## src/rtl/latch_vec_event_capture.sv

```systemverilog
// rtl/latch_vec_event_capture.sv - synchronise an async latch vector, filter for stability, queue change events
module latch_vec_event_capture #(
  parameter int WIDTH         = 4,
  parameter int STABLE_CYCLES = 3,
  parameter int FIFO_DEPTH    = 4
) (
  input  logic                          i_clk,
  input  logic                          i_rst,
  input  logic [WIDTH-1:0]              i_a,
  output logic                          o_valid,
  input  logic                          i_ready,
  output logic [WIDTH-1:0]              o_data,
  output logic [WIDTH-1:0]              o_mask,
  output logic [$clog2(FIFO_DEPTH):0]   o_level,
  output logic                          o_overflow
);

  localparam int AW = $clog2(FIFO_DEPTH);
  localparam int LW = AW + 1;
  // A single-sample window still needs a one-bit counter to keep the types legal.
  localparam int CW = (STABLE_CYCLES > 1) ? $clog2(STABLE_CYCLES) : 1;
  localparam logic [CW-1:0] CNT_MAX = CW'(STABLE_CYCLES - 1);
  localparam logic [LW-1:0] LVL_FULL = LW'(FIFO_DEPTH);

  logic [WIDTH-1:0]   sync1_q, sync1_d;
  logic [WIDTH-1:0]   sync2_q, sync2_d;
  logic [WIDTH-1:0]   cand_q, cand_d;
  logic [CW-1:0]      cnt_q, cnt_d;
  logic [WIDTH-1:0]   committed_q, committed_d;
  logic [2*WIDTH-1:0] mem_q [FIFO_DEPTH];
  logic [2*WIDTH-1:0] mem_d [FIFO_DEPTH];
  logic [AW-1:0]      wr_ptr_q, wr_ptr_d;
  logic [AW-1:0]      rd_ptr_q, rd_ptr_d;
  logic [LW-1:0]      level_q, level_d;
  logic               overflow_q, overflow_d;

  logic commit;
  logic pop;
  logic full;
  logic wr_en;

  // Synchroniser and stability filter: commit once cand has been seen STABLE_CYCLES times in a row.
  always_comb begin
    sync1_d     = i_a;
    sync2_d     = sync1_q;
    cand_d      = cand_q;
    cnt_d       = cnt_q;
    committed_d = committed_q;
    commit      = 1'b0;
    if (sync2_q != cand_q) begin
      cand_d = sync2_q;
      cnt_d  = '0;
    end else begin
      if (cnt_q != CNT_MAX) begin
        cnt_d = cnt_q + CW'(1);
      end
      // Committed value moves even if the event is dropped, so later masks stay relative to it.
      if ((cnt_q == CNT_MAX) && (cand_q != committed_q)) begin
        commit      = 1'b1;
        committed_d = cand_q;
      end
    end
  end

  // Event FIFO: a push into a full queue is only accepted when the head leaves on the same edge.
  always_comb begin
    pop        = o_valid && i_ready;
    full       = (level_q == LVL_FULL);
    wr_en      = commit && (!full || pop);
    mem_d      = mem_q;
    wr_ptr_d   = wr_ptr_q;
    rd_ptr_d   = rd_ptr_q;
    overflow_d = overflow_q;
    if (wr_en) begin
      mem_d[wr_ptr_q] = {cand_q, cand_q ^ committed_q};
      wr_ptr_d        = wr_ptr_q + AW'(1);
    end
    if (pop) begin
      rd_ptr_d = rd_ptr_q + AW'(1);
    end
    level_d = level_q + LW'(wr_en) - LW'(pop);
    if (commit && full && !pop) begin
      overflow_d = 1'b1;
    end
  end

  // State registers with synchronous active-high reset.
  always_ff @(posedge i_clk) begin
    if (i_rst) begin
      sync1_q     <= '0;
      sync2_q     <= '0;
      cand_q      <= '0;
      cnt_q       <= '0;
      committed_q <= '0;
      for (int i = 0; i < FIFO_DEPTH; i++) begin
        mem_q[i] <= '0;
      end
      wr_ptr_q    <= '0;
      rd_ptr_q    <= '0;
      level_q     <= '0;
      overflow_q  <= 1'b0;
    end else begin
      sync1_q     <= sync1_d;
      sync2_q     <= sync2_d;
      cand_q      <= cand_d;
      cnt_q       <= cnt_d;
      committed_q <= committed_d;
      mem_q       <= mem_d;
      wr_ptr_q    <= wr_ptr_d;
      rd_ptr_q    <= rd_ptr_d;
      level_q     <= level_d;
      overflow_q  <= overflow_d;
    end
  end

  // Head entry is presented only while the queue is non-empty; outputs read zero otherwise.
  always_comb begin
    o_valid    = (level_q != '0);
    o_data     = o_valid ? mem_q[rd_ptr_q][2*WIDTH-1:WIDTH] : '0;
    o_mask     = o_valid ? mem_q[rd_ptr_q][WIDTH-1:0] : '0;
    o_level    = level_q;
    o_overflow = overflow_q;
  end

endmodule
```

## config.mk

```make
export PLATFORM = asap7
export DESIGN_NAME = latch_vec_event_capture
export DESIGN_NICKNAME = d
export VERILOG_FILES = /design/src/rtl/latch_vec_event_capture.sv
export SDC_FILE = /design/constraint.sdc
export NUM_CORES = 1
export LEC_CHECK = 0
export CAP_MARGIN = 20
export CORE_ASPECT_RATIO = 0.8
export CORE_UTILIZATION = 50
export CORNER = TC
export DETAILED_ROUTE_END_ITERATION = 7
export DONT_BUFFER_PORTS = 1
export PLACE_DENSITY = 0.7
export SLEW_MARGIN = 40
export SYNTH_ARGS = -nofsm -noshare
export SYNTH_HDL_FRONTEND = slang
export SYNTH_SLANG_ARGS = --single-unit
```

## constraint.sdc

```tcl
# times in ps, capacitances in fF
create_clock -name i_clk -period 385 [get_ports i_clk]
set_input_delay 19.25 -clock i_clk [delete_from_list [all_inputs] [get_ports i_clk]]
set_output_delay 19.25 -clock i_clk [all_outputs]
set_load 10 [all_outputs]
```

==> results.md, run 1 <==
* Run status: finished, final reports clean
* Wire length of the first global-routing pass at 1100 um
* Final number of max-transition violations at 0
* CTS H-tree lvls at 3
* Detailed-router iteration count before antenna repair at 4
* Vias post-DR at 2614
* Diode count at 0
* Post-layout nets at 330
* Mean area per synthesized cell at 0.136 um2
* I/O Pins at 20
* Max rail drop VDD at 4.87 mV
* Max_cap viols at 0
* Critical-path cell with the highest stage delay: DFFHQNx1
* Synthesized cell area at 41.0 um2
* Leading register cell type out of synthesis: DFFHQNx1
* Power density normalized to cell area at 11100 nW/um2
* Synth-to-Final Area Change at 8.65%
* Worst R2R Setup Slack at 32 ps
* Resized Gates After CTS at 0
* Setup TNS Final at 0 ps
* Int Power at 0.315 mW
* Mapped Nets at 310
* Slew at the pin closest to its max-slew limit at 115 ps
* Number of synthesized register bits at 58
* Ratio of cells with drive above 1 in the final layout at 41.8%
* Cell breakdown of the critical path: XNOR2x2 -> AND4x1 -> AND3x1 -> OR2x2 -> AOI21x1 -> FAx1 -> XNOR2x2 -> XNOR2x2 -> AND2x2
* Synthesized netlist cell count at 302
* Post-placement worst setup slack at 31.3 ps
* Minimum clock period at 353 ps
* Setup skew after layout at 5.80 ps
* Sequential area share after synthesis at 41.3%
* Later-pin clock latency in the skew report at 61 ps
* Clock sink total at 58
* Highest achievable clock rate at 2830 MHz
* Crit path capture type: flip-flop
* Sequential share of power at 39.7%
* Fraction of post-synthesis cell area in the top cell type by area at 41.3%
* Post-route worst setup slack at 32.1 ps
* Remaining Overflow, GRT at 0
* Fraction of the cycle the final worst path needs at 91.7%
* Instance area after placement at 41.9 um2
* Post-synthesis cell type count at 25
* Via count of the first global-routing pass at 2305
* Clock root buffer: BUFx2
* Commonest non-fill, non-tap cell in the layout: DFFHQNx1
* Minimum hold slack at 2.90 ps
* Family with the most delay on the worst path: simple AND/OR/NAND/NOR gates
* Post-route standard cell area excluding fillers at 44.5 um2
* Estimated wirelength of the detail-placed design at 474 um
* Arrival time worst endpoint at 401 ps
* Crit path top cell by count: XNOR2x2
* Yosys warning total at 1
* Max-slew headroom at the worst pin at 64.1%
* Startpoint kind of the worst setup timing path: flip-flop
* Overall die area at 122 um2
* Clock share of power at 23.6%
* Total wire length after detailed routing at 675 um
* Clock edge transition at the registers on the reported setup and hold paths at 29 ps
* Starting density of the core at 52.1%
* Setup repair after global routing missed its margin: no
* Clock buffer count from CTS at 9
* Switching power at 0.178 mW
* Critical path fanouts, max at 6
* Deepest clock path buffer count at 2
* Final cell count without fillers at 383
* Core box area at 78.6 um2
* Fraction of power consumed by combinational cells at 36.7%
* Largest area contributor in the synthesized netlist: DFFHQNx1
* Vias/cell at 6.83
* Largest net degree at the start of global routing at 35
* Clock tree from TritonCTS: built
* Leakage power at 41.2 nW
* Number of placement rows at 29
* Final count of negative-setup-slack endpoints at 0
* Final-report hold violation count at 0
* Routability congestion estimate from global placement at 0.538
* CP bufs+invs at 0
* Count of buffers inserted at the top-level ports at 0
* Delay contributed by the slowest stage of the critical path at 72 ps
* Net switching fraction of the power at 36.0%
* Detailed Route Iter0 Violations at 48
* Most used cells in the layout excluding fill and tap cells: 58 x DFFHQNx1, 37 x NAND2x1, 32 x OA211x2
* Die H at 10.1 um
* Largest cells by area after synthesis: DFFHQNx1 41%, OA211x2 9.1%, NAND2x1 7.9%
* DRC viols at 0
* Fraction of registers with async set or reset after synthesis at 0%
* Die width at 12.1 um
* Residual antenna-violating net count after detailed routing at 0
* GRT Resource Usage Total at 7.17%
* Placed cell count at 353
* Setup CP Type: reg2reg
* Worst Hold Class: in2reg
* Worst EP required at 433 ps
* Post-detailed-route wirelength per cell at 1.76 um
## synthesized netlist by cell type (7+ instances only)
library cell,n
AND2x2,13
AO21x1,16
AOI21x1,17
BUFx2,13
DFFHQNx1,58
INVx1,30
NAND2x1,37
NOR2x1,11
OA211x2,32
OA21x2,21
XNOR2x2,14
XOR2x2,7
## final timing paths
kind,from,endpoint,depth (start not counted)
max,cand_q[2]$_SDFFE_PP0P_,o_level[2]$_SDFF_PP0_,9
min,i_ready,rd_ptr_q[0]$_SDFFE_PP0P_,4
max reg2reg,cand_q[2]$_SDFFE_PP0P_,o_level[2]$_SDFF_PP0_,9
min reg2reg,sync1_q[0]$_SDFF_PP0_,sync2_q[0]$_SDFF_PP0_,1
## worst register-to-register path, stage by stage (launching register included)
cell      delay, ps
DFFHQNx1         72
XNOR2x2          36
AND4x1           46
AND3x1           34
OR2x2            27
AOI21x1          15
FAx1             24
XNOR2x2          40
XNOR2x2          28
AND2x2           19
## layer usage
layer	vias to the layer above	global-route usage [%]	wire length, um
M7	-	0	0
M6	0	0	0
M4	19	2.94	52
M2	1421	16.9	301
M1	1047	-	-
M5	0	2.24	18
M3	127	13.0	302
## flip-flops by register name (all words and copies together), names as in the netlist
| signal | cells |
|---|---|
| mem_q | 32 |
| cand_q | 4 |
| committed_q | 4 |
| sync1_q | 4 |
| sync2_q | 4 |
| o_level | 3 |
| cnt_q | 2 |
| rd_ptr_q | 2 |
| wr_ptr_q | 2 |
| o_overflow | 1 |
## metrics by stage
step / power (mW) / utilization, %
floorplan: 0.366 / -
global placement: 0.380 / 53.3
detailed placement: 0.381 / 53.3
CTS: 0.496 / 56.4
global route: 0.508 / 56.6
finish: 0.493 / 56.6
## cell type report
class	count	area, um2
clock buffers	13	1.30
clock inverters	1	0.0729
fillers	415	34.1
inverters	30	1.33
multi-input cells	194	20.9
flip-flops and latches	58	16.9
well taps	58	1.69
repair buffers	29	2.30
## kinds of logic after synthesis
| kind of cell | share of synthesized area (%) |
|---|---|
| buffers and inverters | 8.01 |
| AOI/OAI and AO/OA | 22.6 |
| adders and majority gates | 0.498 |
| and+or+nand+nor | 18.9 |
| xor gates and xnor gates | 8.65 |
| DFF | 41.3 |
## power groups by stage
stage / Combinational (mW) / Clock (mW) / Sequential [mW]
2_1_floorplan: 0.158 / 0 / 0.209
3_3_place_gp: 0.177 / 0 / 0.204
3_5_place_dp: 0.178 / 0 / 0.204
4_1_cts: 0.182 / 0.118 / 0.196
5_1_grt: 0.187 / 0.125 / 0.196
6_report: 0.181 / 0.117 / 0.196
## what timing repair did
action,in CTS,in global routing
setup buffers,0,0
hold buffers,14,2
hold endpoints to repair,31,3
Note: power is estimated with default switching activity, not from simulation.
==> run 2: changes to the inputs <==
--- a/config.mk
+++ b/config.mk
@@ -11,7 +11,7 @@
 export CORNER = TC
 export DETAILED_ROUTE_END_ITERATION = 7
 export DONT_BUFFER_PORTS = 1
-export PLACE_DENSITY = 0.7
+export PLACE_DENSITY = 0.68
 export SLEW_MARGIN = 40
 export SYNTH_ARGS = -nofsm -noshare
 export SYNTH_HDL_FRONTEND = slang
==> constraint.sdc (replaced) <==
# times in ps, capacitances in fF
create_clock -name i_clk -period 376 [get_ports i_clk]
set_input_delay 18.8 -clock i_clk [delete_from_list [all_inputs] [get_ports i_clk]]
set_output_delay 18.8 -clock i_clk [all_outputs]
set_load 10 [all_outputs]
==> run 2 against run 1 <==
Net effect:
- sequential power is 3% higher
- clock power is 24% higher
- worst hold slack better by 1.7 ps
- critical path depth stayed put
- largest cell class unchanged
==> results.md, run 2 (synthesis gave the netlist of run 1 again) <==
* CTS H-tree lvls at 3
* Minimum clock period at 349 ps
* Power density normalized to cell area at 11800 nW/um2
* Number of flip-flops in the largest register at 32
* Max_cap viols at 0
* CP Capture Point: o_level[2]$_SDFF_PP0_
* Leakage power at 42.6 nW
* Crit Reg-Reg Startpoint: cand_q[3]$_SDFFE_PP0P_
* Number of setup buffers added after CTS at 0
* Fraction of the cycle the final worst path needs at 92.7%
* Crit path capture type: flip-flop
* M4 Use GR at 2.71%
* Worst R2R Setup Slack at 27 ps
* Ratio of cells with drive above 1 in the final layout at 43.4%
* Setup repair after global routing missed its margin: no
* Final number of max-transition violations at 0
* Design Power at 0.536 mW
* Die width at 12.1 um
* Later-pin clock latency in the skew report at 62 ps
* Diode count at 0
* DRC viols at 0
* Deepest clock path buffer count at 2
* M2 Resource Use GR at 17.7%
* Worst Hold Class: in2reg
* Post-detailed-route wirelength per cell at 1.77 um
* Crit path from: cand_q[3]$_SDFFE_PP0P_
* Core box area at 78.6 um2
* Setup CP Type: reg2reg
* Routability congestion estimate from global placement at 0.532
* Largest net degree at the start of global routing at 35
* Die H at 10.1 um
* Run status: finished, final reports clean
* Setup TNS Final at 0 ps
* Most utilized layer in the global route result: M2
* Resized Gates After CTS at 0
* Slew at the pin closest to its max-slew limit at 116 ps
* Commonest non-fill, non-tap cell in the layout: DFFHQNx1
* GRT Resource Usage Total at 7.34%
* Detailed Route Iter0 Violations at 49
* Worst EP required at 427 ps
* Max-slew headroom at the worst pin at 63.7%
* Largest reg by FF count: mem_q
* Vias post-DR at 2587
* Residual antenna-violating net count after detailed routing at 0
* Arrival time worst endpoint at 399 ps
* Highest achievable clock rate at 2870 MHz
* Setup skew after layout at 7.06 ps
* Clock tree from TritonCTS: built
* Estimated wirelength of the detail-placed design at 481 um
* Vias/cell at 6.60
* Clock root buffer: BUFx2
* I/O Pins at 20
* Total wire length after detailed routing at 695 um
* Clock edge transition at the registers on the reported setup and hold paths at 31 ps
* Final count of negative-setup-slack endpoints at 0
* Post-layout nets at 338
* Overall die area at 122 um2
* Clock buffer count from CTS at 9
* Starting density of the core at 52.1%
* Reg2reg end: o_level[2]$_SDFF_PP0_
* Routing usage on M3 at 13.4%
* Clock sink total at 58
* Wire length of the first global-routing pass at 1130 um
* Detailed-router iteration count before antenna repair at 4
* Worst r2r path cells at 9
* Count of buffers inserted at the top-level ports at 0
* Via count of the first global-routing pass at 2331
* Startpoint kind of the worst setup timing path: flip-flop
* Final-report hold violation count at 0
* Synth-to-Final Area Change at 11.3%
* Number of placement rows at 29
* Max rail drop VDD at 6.85 mV
* CTS Hold Bufs at 15
* Remaining Overflow, GRT at 0
* Critical path fanouts, max at 5
* Most used cells in the layout excluding fill and tap cells: 58 x DFFHQNx1, 37 x NAND2x1, 32 x OA211x2
==> run 2: changes by cell type in the layout (fill, tap and decap cells not counted) <==
cell    before  now
INVx1       29   30
AND3x1       4    3
AND3x2       0    1
INVx5        0    1
BUFx2       25   31
BUFx3       13   14
BUFx24       0    1
INVx2        1    0
==> run 2: power by group <==
part	leakage [nW]	switching, mW	internal (mW)	total, mW
Clock	2.22	0.0678	0.0776	0.145
Combinational	27.6	0.113	0.0748	0.188
Sequential	12.8	0.00797	0.194	0.202
Total	42.6	0.189	0.346	0.536
==> run 2: final cells by class <==
| type | instances | area (um2) |
|---|---|---|
| clock buffer | 13 | 1.57 |
| sequential | 58 | 16.9 |
| fill | 409 | 33.1 |
| inverter | 30 | 1.31 |
| tap | 58 | 1.69 |
| timing repair buffer | 37 | 2.99 |
| clock inverter | 2 | 0.175 |
| multi-input combinational | 194 | 20.9 |
==> run 2: worst min-delay path by stage <==
stage | endpoint | startpoint | cells after the start | slack (ps)
global placement | sync2_q[1]$_SDFF_PP0_ | i_rst | 1 | 17
CTS | sync1_q[1]$_SDFF_PP0_ | i_a[1] | 4 | 2
floorplan | sync1_q[0]$_SDFF_PP0_ | i_a[0] | 1 | 25
global route | sync2_q[2]$_SDFF_PP0_ | i_rst | 2 | 2
detailed placement | sync2_q[0]$_SDFF_PP0_ | i_rst | 1 | 17
finish | sync2_q[2]$_SDFF_PP0_ | i_rst | 2 | 5
==> run 2: critical path: stages (launching register included) <==
cell	delay, ps
DFFHQNx1	74
XOR2x2	38
OR4x1	50
AND3x1	31
NAND2x1	19
AOI21x1	13
FAx1	24
XNOR2x2	40
XNOR2x2	28
AND2x2	19
==> run 2: metrics by stage <==
| stage | hold slack, ps | worst slack [ps] | cell area [um2] | instances | utilization [%] |
|---|---|---|---|---|---|
| after CTS | 2.03 | 25.1 | 44.9 | 384 | 57.1 |
| after global routing | 1.87 | 15.7 | 45.6 | 392 | 57.9 |
| after detailed placement | 16.9 | 25.7 | 42.0 | 354 | 53.5 |
| after global placement | 16.7 | 31.8 | 42.0 | 354 | 53.5 |
| after floorplan | 24.8 | 2.54 | 41.1 | 302 | - |
| final | 4.59 | 27.3 | 45.6 | 392 | 57.9 |
==> run 2: per-layer routing <==
metal | up-vias | wire [um]
M7 | - | 0
M6 | 0 | 0
M5 | 0 | 15
M4 | 21 | 51
M3 | 109 | 309
M2 | 1392 | 317
M1 | 1065 | -
==> run 3: changes to the inputs <==
==> constraint.sdc (replaced) <==
# times in ps, capacitances in fF
create_clock -name i_clk -period 376 [get_ports i_clk]
set_input_delay 18.8 -clock i_clk [delete_from_list [all_inputs] [get_ports i_clk]]
set_output_delay 18.8 -clock i_clk [all_outputs]
set_load 2 [all_outputs]
==> run 3 against run 2 <==
Net effect:
- first-iteration DRC count up 6.1%
- register-to-register slack worse by 13 ps
- die area unchanged
- combinational power down 28%
- sequential cell count unchanged
- cell count down 1.0%
- wire length up 4.0%
- clock power up 12%
- sequential power up 2%
- critical path type unchanged
- critical endpoint unchanged
==> results.md, run 3 (synthesis gave the netlist of run 1 again) <==
* Critical path fanouts, max at 5
* Power density normalized to cell area at 11100 nW/um2
* Ratio of cells with drive above 1 in the final layout at 42.4%
* Vias post-DR at 2657
* Count of fill cells added during filler insertion at 410
* Detailed-router iteration count before antenna repair at 2
* Design Power at 0.505 mW
* Routability congestion estimate from global placement at 0.530
* Crit path capture type: flip-flop
* Max_cap viols at 0
* Total wire length after detailed routing at 723 um
* I/O Pins at 20
* Setup TNS Final at 0 ps
* Post-detailed-route wirelength per cell at 1.86 um
* Count of buffers inserted at the top-level ports at 0
* Worst Hold Class: in2reg
* Die width at 12.1 um
* Startpoint kind of the worst setup timing path: flip-flop
* Final count of negative-setup-slack endpoints at 0
* Core box area at 78.6 um2
* Arrival time worst endpoint at 411 ps
* Synth-to-Final Area Change at 10.7%
* Largest reg by FF count: mem_q
* Setup CP Type: reg2reg
* Crit Reg-Reg Startpoint: cand_q[2]$_SDFFE_PP0P_
* Overall die area at 122 um2
* Resized Gates After CTS at 0
* Final cell count without fillers at 388
* Residual antenna-violating net count after detailed routing at 0
* Vias/cell at 6.85
* Run status: finished, final reports clean
* Die H at 10.1 um
* M2 Wirelength at 320 um
* Detailed Route Iter0 Violations at 52
* Most used cells in the layout excluding fill and tap cells: 58 x DFFHQNx1, 37 x NAND2x1, 32 x OA211x2
* Clock sink total at 58
* Max rail drop VDD at 2.57 mV
* Total M3 wirelength after detailed routing at 325 um
* Final number of max-transition violations at 0
* Clock edge transition at the registers on the reported setup and hold paths at 31 ps
* Commonest non-fill, non-tap cell in the layout: DFFHQNx1
* Slew at the pin closest to its max-slew limit at 124 ps
* Worst EP required at 426 ps
* Clock tree from TritonCTS: built
* Beginning of the worst hold path: i_a[0]
* Leakage power at 42.6 nW
* Final-report hold violation count at 0
* Minimum clock period at 361 ps
* DRC viols at 0
* Number of placement rows at 29
* Crit path from: cand_q[2]$_SDFFE_PP0P_
* Largest net degree at the start of global routing at 35
* Routed length on M4 at 54 um
* Estimated wirelength of the detail-placed design at 506 um
* Diode count at 0
* Post-route standard cell area excluding fillers at 45.3 um2
* GRT Resource Usage Total at 7.75%
* Clock buffer count from CTS at 9
* Remaining Overflow, GRT at 0
* Clock root buffer: BUFx2
* Placed cell count at 354
* Max-slew headroom at the worst pin at 61.1%
* Number of flip-flops in the largest register at 32
* Setup skew after layout at 5.36 ps
* Wire length of the first global-routing pass at 1160 um
* Setup repair after global routing missed its margin: no
* Worst R2R Setup Slack at 15 ps
* Via count of the first global-routing pass at 2401
* Deepest clock path buffer count at 2
* Post-layout nets at 333
* CTS H-tree lvls at 3
* Highest achievable clock rate at 2770 MHz
* Fraction of the cycle the final worst path needs at 96.1%
* Starting density of the core at 52.1%
* Later-pin clock latency in the skew report at 62 ps
* Instance area after placement at 42.0 um2
[run 3: cell types whose count changed in the layout (fill, tap and decap cells not counted), sizes merged]
cell	before	now
BUF	50	47
INV	32	31
[run 3: layout make-up]
cell class,count,area (um2),share of cell area (%)
Timing Repair Buffer,32,2.62,5.79
Clock buffer,15,1.94,4.28
Tap cell,58,1.69,3.73
Sequential cell,58,16.9,37.3
Multi-Input combinational cell,194,20.8,45.8
Clock inverter,1,0.0729,0.161
Inverter,30,1.31,2.89
[run 3: through the flow]
stage,util [%],worst slack (ps),hold WS (ps)
final,57.6,14.6,6.61
after global routing,57.6,2.76,0.137
after CTS,57.4,14.2,0.732
after detailed placement,53.4,19.0,19.5
after global placement,53.1,24.6,19.4
after floorplan,-,3.57,24.8
[run 3: worst max-delay path, stage by stage, from the launching register on]
cell and delay, ps:
DFFHQNx1 77, XOR2x2 41, OR4x1 48, AND3x1 31, NAND2x1 18, AOI21x1 14
FAx1 28, XNOR2x2 43, XNOR2x2 29, AND2x2 19
[run 3: what timing repair did]
action / CTS / global route
setup buffers: 0 / 0
hold buffers: 15 / 3
hold endpoints to repair: 32 / 3
setup endpoints to repair: 0 / 0
[run 3: power breakdown]
part | switching (mW) | total, mW | internal, mW
Sequential | 0.0116 | 0.206 | 0.194
Combinational | 0.0678 | 0.136 | 0.0684
Clock | 0.0688 | 0.163 | 0.0940
Total | 0.148 | 0.505 | 0.356
[run 3: worst paths after layout]
| path | to | cells past startpoint |
|---|---|---|
| min | sync1_q[0]$_SDFF_PP0_ | 4 |
| max | o_level[2]$_SDFF_PP0_ | 9 |
| max reg2reg | o_level[2]$_SDFF_PP0_ | 9 |
| min reg2reg | sync2_q[3]$_SDFF_PP0_ | 1 |
[run 3: layer usage]
metal  global-route usage [%]  part of all wire, %  vias up
M7                          0                    0        -
M6                          0                    0        0
M5                       2.73                  3.0        0
M4                       3.33                  7.5       22
M3                       13.6                   45      117
M2                       18.5                   44     1462
M1                          -                    -     1056
